==> src/rtl/alu_decode_stage.sv <==
// ---------------------------------------------------------------------------
// alu_decode_stage
//
// Purpose:
//   Registered RV32I/M ALU-control decode stage. It sits between
//   instruction fetch and the execute-stage ALU. Each accepted
//   instruction word is decoded combinationally into a 5-bit ALU
//   control code, a register-write flag and an illegal flag, then
//   captured into the stage registers. A two-entry skid buffer (main
//   register M plus skid register S) lets in_ready be a plain register
//   output with no combinational path from out_ready. Two statistics
//   counters track legal and illegal instructions handed downstream.
//
// Parameters:
//   EN_M   1 = decode the M extension (funct7 0000001 on OP);
//          0 = those encodings are flagged illegal.
//   CNT_W  width of the statistics counters.
//
// Ports:
//   clk          rising-edge clock
//   rst          asynchronous active-high reset
//   flush        discard every buffered instruction
//   in_valid     upstream instruction present
//   in_ready     stage can accept (registered, equals ~S.valid)
//   in_instr     raw 32-bit instruction word
//   out_valid    decoded result present in M
//   out_ready    downstream accepts
//   alu_control  5-bit ALU operation code
//   rd/rs1/rs2   register fields instr[11:7], [19:15], [24:20]
//   reg_write    instruction writes rd
//   illegal      unsupported encoding
//   decoded_cnt  legal instructions handed off, wraps
//   illegal_cnt  illegal instructions handed off, saturates at all-ones
// ---------------------------------------------------------------------------
module alu_decode_stage #(
    parameter int EN_M  = 1,
    parameter int CNT_W = 16
) (
    input  logic             clk,
    input  logic             rst,
    input  logic             flush,
    input  logic             in_valid,
    output logic             in_ready,
    input  logic [31:0]      in_instr,
    output logic             out_valid,
    input  logic             out_ready,
    output logic [4:0]       alu_control,
    output logic [4:0]       rd,
    output logic [4:0]       rs1,
    output logic [4:0]       rs2,
    output logic             reg_write,
    output logic             illegal,
    output logic [CNT_W-1:0] decoded_cnt,
    output logic [CNT_W-1:0] illegal_cnt
);

    localparam logic [4:0] OP_ADD  = 5'b00000;
    localparam logic [4:0] OP_SUB  = 5'b00001;
    localparam logic [4:0] OP_AND  = 5'b00010;
    localparam logic [4:0] OP_OR   = 5'b00011;
    localparam logic [4:0] OP_XOR  = 5'b00100;
    localparam logic [4:0] OP_SLL  = 5'b01010;
    localparam logic [4:0] OP_SRL  = 5'b01011;
    localparam logic [4:0] OP_SRA  = 5'b01100;
    localparam logic [4:0] OP_SLT  = 5'b01101;
    localparam logic [4:0] OP_SLTU = 5'b01110;

    // One decoded instruction as held in either buffer register
    typedef struct packed {
        logic [4:0] aluCtrl;
        logic [4:0] rdAddr;
        logic [4:0] rs1Addr;
        logic [4:0] rs2Addr;
        logic       regWrite;
        logic       illegal;
    } entry_t;

    logic [6:0] opcode;
    logic [2:0] funct3;
    logic [6:0] funct7;
    logic [4:0] decAlu;
    logic       decRegWrite;
    logic       decIllegal;
    entry_t     decEntry;

    entry_t     mData_q, mData_d;
    entry_t     sData_q, sData_d;
    logic       mValid_q, mValid_d;
    logic       sValid_q, sValid_d;
    logic [CNT_W-1:0] decodedCnt_q, decodedCnt_d;
    logic [CNT_W-1:0] illegalCnt_q, illegalCnt_d;

    logic accept;
    logic outFire;

    assign opcode = in_instr[6:0];
    assign funct3 = in_instr[14:12];
    assign funct7 = in_instr[31:25];

    // The funct3 map shared by OP (funct7 0000000) and OP-IMM
    function automatic logic [4:0] baseOp(input logic [2:0] f3);
        logic [4:0] code;
        case (f3)
            3'b000:  code = OP_ADD;
            3'b001:  code = OP_SLL;
            3'b010:  code = OP_SLT;
            3'b011:  code = OP_SLTU;
            3'b100:  code = OP_XOR;
            3'b101:  code = OP_SRL;
            3'b110:  code = OP_OR;
            default: code = OP_AND;
        endcase
        return code;
    endfunction

    // Combinational decode of the offered word. Any illegal result is
    // forced to ADD with no register write so downstream never acts on it.
    always_comb begin
        decAlu      = OP_ADD;
        decRegWrite = 1'b0;
        decIllegal  = 1'b0;
        case (opcode)
            7'b0110011: begin
                decRegWrite = 1'b1;
                if (funct7 == 7'b0000000) begin
                    decAlu = baseOp(funct3);
                end else if (funct7 == 7'b0100000) begin
                    if (funct3 == 3'b000)      decAlu = OP_SUB;
                    else if (funct3 == 3'b101) decAlu = OP_SRA;
                    else                       decIllegal = 1'b1;
                end else if (funct7 == 7'b0000001 && EN_M != 0) begin
                    // MUL..REMU occupy 10000..10111 in funct3 order
                    decAlu = {2'b10, funct3};
                end else begin
                    decIllegal = 1'b1;
                end
            end
            7'b0010011: begin
                decRegWrite = 1'b1;
                decAlu      = baseOp(funct3);
                // Only the shift forms use instr[31:25] as funct7
                if (funct3 == 3'b001 && funct7 != 7'b0000000) begin
                    decIllegal = 1'b1;
                end else if (funct3 == 3'b101) begin
                    if (funct7 == 7'b0100000)      decAlu = OP_SRA;
                    else if (funct7 != 7'b0000000) decIllegal = 1'b1;
                end
            end
            7'b0000011, 7'b0110111, 7'b0010111, 7'b1101111, 7'b1100111: begin
                decRegWrite = 1'b1;
            end
            7'b0100011: begin
                decRegWrite = 1'b0;
            end
            7'b1100011: begin
                decAlu = OP_SUB;
            end
            default: begin
                decIllegal = 1'b1;
            end
        endcase
        if (decIllegal) begin
            decAlu      = OP_ADD;
            decRegWrite = 1'b0;
        end
    end

    assign decEntry = '{aluCtrl:  decAlu,
                        rdAddr:   in_instr[11:7],
                        rs1Addr:  in_instr[19:15],
                        rs2Addr:  in_instr[24:20],
                        regWrite: decRegWrite,
                        illegal:  decIllegal};

    // Flush wins over a same-cycle offer; in_ready is purely registered
    assign in_ready = ~sValid_q;
    assign accept   = in_valid & ~sValid_q & ~flush;
    assign outFire  = mValid_q & out_ready;

    // Skid-buffer next state. When M can move (empty or draining) it
    // refills from S first to preserve order; S is only ever filled while
    // M is stalled, and in_ready is low while S holds an entry, so an
    // accept and an S->M transfer never coincide.
    always_comb begin
        mValid_d = mValid_q;
        sValid_d = sValid_q;
        mData_d  = mData_q;
        sData_d  = sData_q;
        if (flush) begin
            mValid_d = 1'b0;
            sValid_d = 1'b0;
        end else if (!mValid_q || out_ready) begin
            if (sValid_q) begin
                mValid_d = 1'b1;
                mData_d  = sData_q;
                sValid_d = 1'b0;
            end else if (accept) begin
                mValid_d = 1'b1;
                mData_d  = decEntry;
            end else begin
                mValid_d = 1'b0;
            end
        end else if (accept) begin
            sValid_d = 1'b1;
            sData_d  = decEntry;
        end
    end

    // Statistics advance only on a downstream handshake, flush or not
    always_comb begin
        decodedCnt_d = decodedCnt_q;
        illegalCnt_d = illegalCnt_q;
        if (outFire) begin
            if (mData_q.illegal) begin
                if (illegalCnt_q != {CNT_W{1'b1}}) illegalCnt_d = illegalCnt_q + 1'b1;
            end else begin
                decodedCnt_d = decodedCnt_q + 1'b1;
            end
        end
    end

    always_ff @(posedge clk or posedge rst) begin
        if (rst) begin
            mValid_q     <= 1'b0;
            sValid_q     <= 1'b0;
            mData_q      <= '0;
            sData_q      <= '0;
            decodedCnt_q <= '0;
            illegalCnt_q <= '0;
        end else begin
            mValid_q     <= mValid_d;
            sValid_q     <= sValid_d;
            mData_q      <= mData_d;
            sData_q      <= sData_d;
            decodedCnt_q <= decodedCnt_d;
            illegalCnt_q <= illegalCnt_d;
        end
    end

    assign out_valid   = mValid_q;
    assign alu_control = mData_q.aluCtrl;
    assign rd          = mData_q.rdAddr;
    assign rs1         = mData_q.rs1Addr;
    assign rs2         = mData_q.rs2Addr;
    assign reg_write   = mData_q.regWrite;
    assign illegal     = mData_q.illegal;
    assign decoded_cnt = decodedCnt_q;
    assign illegal_cnt = illegalCnt_q;

endmodule
==> config.mk <==
export PLATFORM = asap7
export DESIGN_NAME = alu_decode_stage
export DESIGN_NICKNAME = d
export VERILOG_FILES = /design/src/rtl/alu_decode_stage.sv
export SDC_FILE = /design/constraint.sdc
export NUM_CORES = 1
export LEC_CHECK = 0
export BUFFER_PORTS_ARGS = -buffer_cell BUFx4_ASAP7_75t_R
export CAP_MARGIN = 20
export CELL_PAD_IN_SITES_DETAIL_PLACEMENT = 0
export CELL_PAD_IN_SITES_GLOBAL_PLACEMENT = 2
export CORE_AREA = 1 1 12.6 17.4
export CORNER = BC
export DETAILED_ROUTE_END_ITERATION = 12
export DIE_AREA = 0 0 13.6 18.4
export HOLD_SLACK_MARGIN = 15.0
export PLACE_DENSITY = 0.81
export SYNTH_ARGS = -nofsm -noshare
export SYNTH_HDL_FRONTEND = slang
export SYNTH_SLANG_ARGS = --single-unit
==> constraint.sdc <==
# times in ps, capacitances in fF
create_clock -name clk -period 230 [get_ports clk]
set_clock_uncertainty 15 [all_clocks]
set_input_delay 23 -clock clk [delete_from_list [all_inputs] [get_ports clk]]
set_output_delay 23 -clock clk [all_outputs]
set_load 1 [all_outputs]
==> results of run 1 <==
layout make-up:
class	instances	area [um^2]
tie	78	3.41
multi-input combinational	250	26.5
inverter	73	3.24
sequential	78	29.6
timing repair buffer	218	19.4
fill	1017	99.6
tap	120	3.50
clock buffer	11	1.39
clock inverter	5	0.671
synth_stat cells, drive strengths merged:
| cell | instances | share of area (%) |
|---|---|---|
| DFFASRHQN | 78 | 49 |
| INV | 73 | 5.3 |
| NAND2 | 40 | 5.8 |
| OA21 | 26 | 4.4 |
| OR3 | 25 | 3.8 |
| AO21 | 23 | 3.3 |
| XNOR2 | 23 | 6.1 |
| OA211 | 21 | 4.0 |
| BUF | 17 | 2.1 |
| AND2 | 13 | 1.9 |
| OAI21 | 12 | 2.3 |
| OR2 | 10 | 1.4 |
| AND3 | 9 | 1.3 |
| AOI21 | 9 | 1.7 |
| NOR2 | 9 | 1.3 |
| OR4 | 8 | 1.4 |
| OR5 | 8 | 1.5 |
| AND5 | 3 | 0.58 |
| AOI221 | 2 | 0.67 |
| OAI22 | 2 | 0.48 |
| AND4 | 1 | 0.17 |
| AO221 | 1 | 0.24 |
| AO22 | 1 | 0.22 |
| AOI22 | 1 | 0.24 |
| OA222 | 1 | 0.29 |
| OA22 | 1 | 0.24 |
| TIEHI | 1 | 0.072 |
| XOR2 | 1 | 0.26 |
layer usage:
layer	vias up	part of all wire, %	global-route usage (%)
M7	-	0	0
M6	0	0	0
M5	0	3.8	2.46
M4	57	6.3	1.82
M3	231	55	15.3
M2	2636	35	14.0
M1	1888	-	-
tightest hold or removal path: cells and delay by family:
| family | cells | cell delay (ps) |
|---|---|---|
| AO/OA/AOI/OAI | 2 | 39 |
| buffers and inverters | 2 | 30 |
flip-flops by register name, indices dropped and copies added (netlist names), 5 cells and up:
signal,flops
alu_control,5
decoded_cnt,16
illegal_cnt,16
rd,5
rs1,5
rs2,5
sData_q,22
final timing paths:
| check | end | startpoint | depth (start not counted) |
|---|---|---|---|
| worst max-delay path | decoded_cnt[13]$_DFFE_PP0P_ | decoded_cnt[0]$_DFFE_PP0P_ | 6 |
| worst min-delay path | alu_control[2]$_DFFE_PP0P_ | in_instr[14] | 4 |
| worst max register to register | decoded_cnt[13]$_DFFE_PP0P_ | decoded_cnt[0]$_DFFE_PP0P_ | 6 |
| worst min register to register | sData_q[17]$_DFFE_PP0P_ | sData_q[17]$_DFFE_PP0P_ | 1 |
| max in group asynchronous | illegal_cnt[2]$_DFFE_PP0P_ | rst | 6 |
| min in group asynchronous | decoded_cnt[14]$_DFFE_PP0P_ | rst | 6 |
where the power goes:
part / internal, W / switching [W] / leakage, nW
clock network: 0.000168 / 0.000198 / 1.50
logic: 0.000340 / 0.000211 / 37.8
registers: 0.000541 / 0.0000623 / 9.05
logic make-up after synthesis:
group,count (synthesis),share of synthesized area (%)
AO/OA/AOI/OAI,100,18.2
AND/OR/NAND/NOR,126,19.1
XOR/XNOR,24,6.38
buffers and inverters,90,7.37
other,1,0.0723
flip-flops,78,48.9
metrics by stage:
step | setup WS, ps | setup TNS (ps) | util, % | power, W | hold slack (ps)
after CTS | -1.55 | -2.99 | 46.5 | 0.00151 | 15.1
after floorplan | -13.8 | -52.4 | - | 0.000883 | 11.4
after detailed placement | -15.2 | -51.5 | 41.9 | 0.00109 | 23.9
after global placement | -13.1 | -43.7 | 41.9 | 0.00108 | 23.7
final | -3.88 | -8.59 | 46.8 | 0.00152 | 18.0
after global routing | -7.44 | -17.9 | 46.8 | 0.00157 | 16.1
what timing repair did:
| item | in CTS | in global routing |
|---|---|---|
| pin swaps | 5 | 2 |
| hold buffers | 84 | 1 |
| endpoints found under the setup margin | 6 | 7 |
| resized for setup | 1 | 1 |
| endpoints found under the hold margin | 85 | 1 |
| setup buffers | 5 | 6 |
==> reports/summary.txt, run 1 <==
routed length on M2 - 480 um
Routed Antenna Nets - 0
half-perimeter wire length after placement - 1000 um
vias in the first global route - 4780
fin crit share - 102%
worst path bufs/invs - 0
M3 WL post-DR - 742 um
CP endpoint kind - flop
CP arrival - 253 ps
Synth cell types - 33
Final WS setup - -3.88 ps
placed instance count - 721
Syn Area/Cell - 0.144 um^2
Seq/Total Area, Yosys - 48.9%
# diodes - 0
Congestion Overflow GR - 0
Slowest-stage cell, CP - DFFASRHQNx1
starting density of the core - 32.3%
Max-slew headroom - 78.9%
final layout net count - 745
clock root buffer - BUFx4
commonest non-fill, non-tap cell in the layout - BUFx4
RSZ-0062 raised after global routing - true
P_leak - 48.4 nW
core box area - 187 um^2
run status - finished, violations left
post-route cell area - 87.7 um^2
pin count of the biggest net entering global routing - 41
die width - 13.6 um
initial DRC count - 77
crit-path cells - OR3x1 > OR5x2 > OR4x2 > OR4x1 > OR2x2 > XNOR2x1
Clk Latency, worst-skew pair - 49 ps
deepest clock path buffer count - 2
Die Y - 18.4 um
critical path launch point type - flop
Pwr per Cell Area - 17400 nW/um^2
PortBufs - 92
Max Fanout on Critical Path - 5
Placed Area - 78.4 um^2
critical path's top delay family - simple AND/OR/NAND/NOR gates
GPL Wtd Cong - 0.515
cell area after synthesis - 60.5 um^2
fin cells - 833
# setup viols final - 3
Reg clk slew, reported paths - 20 ps
max-slew violations - 0
GRT Total Usage - 6.91%
htree depth - 3
Slew @ Worst Pin - 67.5 ps
final wirelength - 1360 um
reg2reg setup slack - -4 ps
max cap viols - 0
Syn Inst Count - 419
CTS Buf Count - 9
first-pass GRT wire length - 2250 um
most frequent cells in the layout - BUFx4 (101), BUFx2 (85), DFFASRHQNx1 (78), TIEHIx1 (78), INVx1 (70)
synthesized flop and latch total - 78
area growth from synthesis to layout - 44.8%
critical path's largest stage delay - 46 ps
routed wl M4 - 85 um
yosys warns - 1
CTS tree - built
WL per Instance - 1.63 um
FMAX - 4280 MHz
critical path type - flop to flop
crit path time final - 234 ps
proportion of layout cells with a drive suffix above 1 - 47.3%
Vias/cell - 5.78
via count - 4812
io pins - 93
DRC - 0
die area - 250 um^2
Hold Vio Cnt, Final - 0
Core Rows - 60
failing checks - setup timing
Pre-antenna DRT Iters - 3
min-delay worst type - primary input to flop
CP required - 249 ps
maximum VDD drop - 3890 uV
CTS sink cnt - 78
Note: power is estimated with default switching activity, not from simulation.
==> run 2: changes to the inputs <==
Settings changed: CELL_PAD_IN_SITES_DETAIL_PLACEMENT 0 to 1, CORE_AREA 1 1 12.6 17.4 to 1 1 11.5 15.9, DIE_AREA 0 0 13.6 18.4 to 0 0 12.5 16.9, PLACE_DENSITY 0.81 to 0.91.
Clock period 230 ps to 270 ps, I/O delays scaled along.
==> run 2 against run 1 <==
- the flow now finishes without violations
- sequential power is 14% lower
- register-to-register slack better by 18 ps
- hold slack worse by 2.5 ps
- die area is 16% lower
- flip-flop and latch count stayed put
- worst setup slack better by 18 ps
- critical path depth stayed put
- via count is 5.3% lower
- first-iteration DRC count is 42% higher
- largest power group unchanged
- highest routed layer unchanged
==> reports/summary.txt, run 2 (synthesis results as in run 1) <==
Filler Cells Inserted - 1095 (+7.7%)
core box area - 152 um^2 (-19%)
P_sw - 0.000370 W (-22%)
critical path type - flop to flop
pre-CTS WS - 17.5 ps (+32.7 ps)
PortBufs - 92 (unchanged)
Clk Latency, worst-skew pair - 47 ps (-2 ps)
die width - 12.5 um (-8.1%)
Hold Vio Cnt, Final - 0 (unchanged)
Slowest-stage cell, CP - DFFASRHQNx1
GRT Total Usage - 8.08% (+1.2 points)
CTS Buf Count - 9 (unchanged)
CP required - 289 ps (+40 ps)
run status - finished, final reports clean
initial DRC count - 109 (+42%)
Pre-antenna DRT Iters - 4 (+1)
starting density of the core - 39.8% (+7.5 points)
Setup TNS - 0 ps (+8.59 ps)
setup bufs post-CTS - 0 (-5)
DRC - 0 (unchanged)
proportion of layout cells with a drive suffix above 1 - 42.4% (-4.9 points)
crit-path cells - OR3x1 > OR5x1 > OR4x2 > OR4x1 > OR2x2 > XNOR2x1
Biggest register - sData_q
WHS - 15.5 ps (-2.49 ps)
Multi-input gate area - 26.4 um^2 (-0.11%)
vias in the first global route - 4765 (-0.31%)
most frequent cells in the layout - BUFx4 (101), DFFASRHQNx1 (78), TIEHIx1 (78)
max reg flops - 22 (unchanged)
min-delay worst type - primary input to asynchronous set/reset pin
clock root buffer - BUFx4
first-pass GRT wire length - 2220 um (-1.1%)
io pins - 93 (unchanged)
die area - 211 um^2 (-16%)
Max Fanout on Critical Path - 6 (+1)
deepest clock path buffer count - 2 (unchanged)
net switching fraction of the power - 29.8% (-1.2 points)
fin crit share - 94.6% (-7.1 points)
max-slew violations - 0 (unchanged)
CTS sink cnt - 78 (unchanged)
WL per Instance - 1.74 um (+6.4%)
Core Rows - 54 (-10%)
maximum VDD drop - 4650 uV (+19%)
final layout net count - 691 (-7.2%)
Storage cell area - 29.6 um^2 (unchanged)
via count - 4557 (-5.3%)
critical path's largest stage delay - 49 ps (+3 ps)
Flop pwr share - 41.9% (+2.2 points)
crit path time final - 255 ps (+21.6 ps)
final wirelength - 1330 um (-2.1%)
GPL Wtd Cong - 0.533 (+3.4%)
CTS tree - built
P_leak - 43.5 nW (-10%)
Clk pwr share - 24.6% (+0.5 points)
# diodes - 0 (unchanged)
Max-slew headroom - 67.4% (-11 points)
critical path launch point type - flop
pin count of the biggest net entering global routing - 37 (-9.8%)
area growth from synthesis to layout - 36.3%
RSZ-0062 raised after global routing - false
commonest non-fill, non-tap cell in the layout - BUFx4
cell internal pwr - 0.000870 W (-17%)
combinational share of power - 33.4% (-2.8 points)
Reg clk slew, reported paths - 17 ps (-2 ps)
FMAX - 3910 MHz (-8.4%)
max cap viols - 0 (unchanged)
CP endpoint kind - flop
Congestion Overflow GR - 0 (unchanged)
Slew @ Worst Pin - 104 ps (+36.8 ps)
Pwr per Cell Area - 15000 nW/um^2 (-13%)
Routed Antenna Nets - 0 (unchanged)
Die Y - 16.9 um (-8.2%)
htree depth - 3 (unchanged)
CP arrival - 274 ps (+21 ps)
# setup viols final - 0 (-3)
half-perimeter wire length after placement - 998 um (-0.59%)
Vias/cell - 5.95 (+3.0%)
Final WS setup - 14.5 ps (+18.4 ps)
run 2: path summary, 6_finish.rpt:
kind	from	endpoint	slack, ps	cells past startpoint
max	decoded_cnt[0]$_DFFE_PP0P_	decoded_cnt[13]$_DFFE_PP0P_	15	6
min	rst	alu_control[1]$_DFFE_PP0P_	15	4
max reg2reg	decoded_cnt[0]$_DFFE_PP0P_	decoded_cnt[13]$_DFFE_PP0P_	15	6
min reg2reg	sData_q[18]$_DFFE_PP0P_	sData_q[18]$_DFFE_PP0P_	24	1
max in group asynchronous	rst	sData_q[20]$_DFFE_PP0P_	158	5
min in group clk	in_instr[25]	sData_q[21]$_DFFE_PP0P_	18	5
run 2: metal layers:
metal	vias to the layer above	track usage [%]	wire length [um]
M7	-	0	0
M3	217	18.0	740
M1	1779	-	-
M6	0	0	0
M5	0	2.90	58
M2	2499	15.8	424
M4	62	2.47	108
run 2: power groups by stage:
stage	Combinational (W)	Sequential [W]	Clock, W
finish	0.000415	0.000520	0.000306
global route	0.000435	0.000524	0.000322
CTS	0.000417	0.000520	0.000309
detailed placement	0.000381	0.000530	0
global placement	0.000378	0.000527	0
floorplan	0.000219	0.000533	0
run 2: through the flow:
| stage | instance area, um^2 | util [%] | std cells | total power (W) |
|---|---|---|---|---|
| floorplan | 63.9 | - | 496 | 0.000752 |
| global placement | 76.0 | 50.0 | 688 | 0.000904 |
| detailed placement | 76.0 | 50.0 | 688 | 0.000910 |
| CTS | 82.4 | 54.2 | 765 | 0.00125 |
| global route | 82.5 | 54.3 | 766 | 0.00128 |
| finish | 82.5 | 54.3 | 766 | 0.00124 |
run 2: area by class of cell:
cell class	count	share of cell area (%)
clock buffer	13	2.03
clock inverter	2	0.194
inverter	73	3.91
multi-input combinational	250	32.1
sequential	78	35.9
tap	108	3.82
tie	78	4.14
timing repair buffer	164	18.0
run 2: repair_timing:
item                                    CTS  global route
hold buffers                             62             1
resized for setup                         0             0
hold endpoints to repair                 70             1
endpoints found under the setup margin    0             0
run 2: worst max-delay path: cells and delay by family, from the launching register on:
family                    cells  cell delay (ps)
DFF                           1               49
xor gates and xnor gates      1                9
and+or+nand+nor               5              168
==> run 3: changes to the inputs <==
Settings changed: PLACE_DENSITY 0.91 to default, PLACE_DENSITY_LB_ADDON from default to 0.1.
==> run 3 against run 2 <==
- count of clock-buffer cells in the layout is 2 lower
- fmax is 0.51% lower
- register-to-register slack hardly changed
- wire length is 0.98% lower
- die area stayed put
==> reports/summary.txt, run 3 (synthesis results as in run 1) <==
Die Y - 16.9 um (unchanged)
deepest clock path buffer count - 2 (unchanged)
via count - 4586 (+0.64%)
core box area - 152 um^2 (unchanged)
crit path time final - 257 ps (+1.32 ps)
Hold Vio Cnt, Final - 0 (unchanged)
Max-slew headroom - 70.2% (+2.8 points)
CTS Buf Count - 9 (unchanged)
# diodes - 0 (unchanged)
Vias/cell - 5.96 (+0.24%)
pin count of the biggest net entering global routing - 40 (+8.1%)
first-pass GRT wire length - 2170 um (-2.5%)
RSZ-0062 raised after global routing - false
Biggest register - sData_q
final layout net count - 693 (+0.29%)
fin crit share - 95.1% (+0.49 points)
Reg clk slew, reported paths - 19 ps (+2 ps)
initial DRC count - 92 (-16%)
Multi-input gate area - 26.4 um^2 (unchanged)
final wirelength - 1320 um (-0.98%)
CP endpoint kind - flop
hold_sp - out_ready
Clk pwr share - 24.7% (about the same)
critical path's top delay family - buffers and inverters
r2r endpoint - sData_q[4]$_DFFE_PP0P_
net switching fraction of the power - 31.4% (+1.6 points)
most frequent cells in the layout - BUFx4 (101), DFFASRHQNx1 (78), TIEHIx1 (78)
Core Rows - 54 (unchanged)
CTS tree - built
vias in the first global route - 4714 (-1.1%)
htree depth - 3 (unchanged)
Hold Path Depth - 4
starting density of the core - 39.8% (unchanged)
worst path bufs/invs - 3 (+3)
Storage cell area - 29.6 um^2 (unchanged)
WHS Endpoint - decoded_cnt[0]$_DFFE_PP0P_
P_sw - 0.000385 W (+4.1%)
Final Power - 0.00123 W (-1.2%)
# setup viols final - 0 (unchanged)
maximum VDD drop - 6190 uV (+33%)
Slowest-stage cell, CP - DFFASRHQNx1
max reg flops - 22 (unchanged)
RR Startpoint - sValid_q$_DFFE_PP0P_
P_leak - 43.6 nW (+0.24%)
GRT Total Usage - 7.92% (-0.16 points)
WHS - 17.9 ps (+2.37 ps)
Clk Latency, worst-skew pair - 48 ps (about the same)
CP arrival - 276 ps (+2 ps)
critical path's largest stage delay - 68 ps (+19 ps)
WL per Instance - 1.71 um (-1.4%)
proportion of layout cells with a drive suffix above 1 - 42.7% (+0.26 points)
CTS sink cnt - 78 (unchanged)
CP required - 290 ps (about the same)
combinational share of power - 32.6% (-0.8 points)
reg2reg setup slack - 13 ps (about the same)
Flop pwr share - 42.7% (+0.8 points)
cell internal pwr - 0.000840 W (-3.4%)
run status - finished, final reports clean
area growth from synthesis to layout - 36.8%
Pre-antenna DRT Iters - 3 (-1)
pre-CTS WS - 24.1 ps (+6.55 ps)
PortBufs - 92 (unchanged)
DRC - 0 (unchanged)
Pwr per Cell Area - 14800 nW/um^2 (-1.6%)
die width - 12.5 um (unchanged)
Filler Cells Inserted - 1099 (+0.37%)
max-slew violations - 0 (unchanged)
critical path launch point type - flop
Max Fanout on Critical Path - 34 (+28)
R2R cell count - 6 (unchanged)
FMAX - 3890 MHz (-0.51%)
critical path type - flop to flop
io pins - 93 (unchanged)
half-perimeter wire length after placement - 966 um (-3.1%)
GPL Wtd Cong - 0.533 (about the same)
Final WS setup - 13.2 ps (-1.32 ps)
Congestion Overflow GR - 0 (unchanged)
max cap viols - 0 (unchanged)
Setup TNS - 0 ps (unchanged)
commonest non-fill, non-tap cell in the layout - BUFx4
crit-path cells - INVx1 > OR5x1 > BUFx3 > NAND2x1 > OA21x2 > BUFx2
Slew @ Worst Pin - 95.4 ps (-8.93 ps)
Routed Antenna Nets - 0 (unchanged)
clock root buffer - BUFx4
die area - 211 um^2 (unchanged)
min-delay worst type - primary input to flop
[run 3: cell types whose count changed in the layout (fill, tap and decap cells not counted), sizes merged]
| cell | change |
|---|---|
| INV | +2 |
| CKINVDC | +1 |
[run 3: how the worst max path moves through the flow]
stage	from	end	slack, ps	cells past startpoint
CTS	sValid_q$_DFFE_PP0P_	sData_q[5]$_DFFE_PP0P_	18	6
floorplan	decoded_cnt[2]$_DFFE_PP0P_	decoded_cnt[13]$_DFFE_PP0P_	25	7
detailed placement	illegal_cnt[2]$_DFFE_PP0P_	illegal_cnt[12]$_DFFE_PP0P_	24	6
global placement	decoded_cnt[2]$_DFFE_PP0P_	decoded_cnt[13]$_DFFE_PP0P_	28	6
finish	sValid_q$_DFFE_PP0P_	sData_q[4]$_DFFE_PP0P_	13	6
global route	sValid_q$_DFFE_PP0P_	sData_q[4]$_DFFE_PP0P_	4	6
[run 3: area by class of cell]
class | instances | area share, %
tie | 78 | 4.12
timing repair buffer | 166 | 18.1
clock buffer | 11 | 1.60
inverter | 73 | 3.89
multi-input combinational | 250 | 32.0
tap | 108 | 3.80
sequential | 78 | 35.7
clock inverter | 5 | 0.828
[run 3: power groups by stage]
| stage | sequential (W) | clock [W] | combinational (W) |
|---|---|---|---|
| final | 0.000523 | 0.000302 | 0.000400 |
| after global placement | 0.000532 | 0 | 0.000363 |
| after CTS | 0.000524 | 0.000307 | 0.000403 |
| after global routing | 0.000528 | 0.000318 | 0.000420 |
| after floorplan | 0.000533 | 0 | 0.000219 |
| after detailed placement | 0.000535 | 0 | 0.000366 |
[run 3: worst min-delay path, stage by stage]
cell and delay [ps]:
BUFx2 10, BUFx4 20, AND3x1 16, XNOR2x2 19
[run 3: per-layer routing]
layer  global-route usage (%)  wire length, um
M7                          0                0
M6                          0                0
M5                       2.65               49
M4                       2.57               79
M3                       17.6              726
M2                       15.5              462
[run 3: stage by stage]
stage	util [%]	instances	instance area (um^2)
6_report	54.5	769	82.8
5_1_grt	54.5	769	82.8
4_1_cts	54.4	768	82.7
3_5_place_dp	50.0	687	75.9
3_3_place_gp	50.0	687	75.9
2_1_floorplan	-	496	63.9
[run 3: timing repair]
item	CTS	global route
setup buffers	0	0
hold buffers	65	1
endpoints found under the hold margin	121	1
resized for setup	0	0
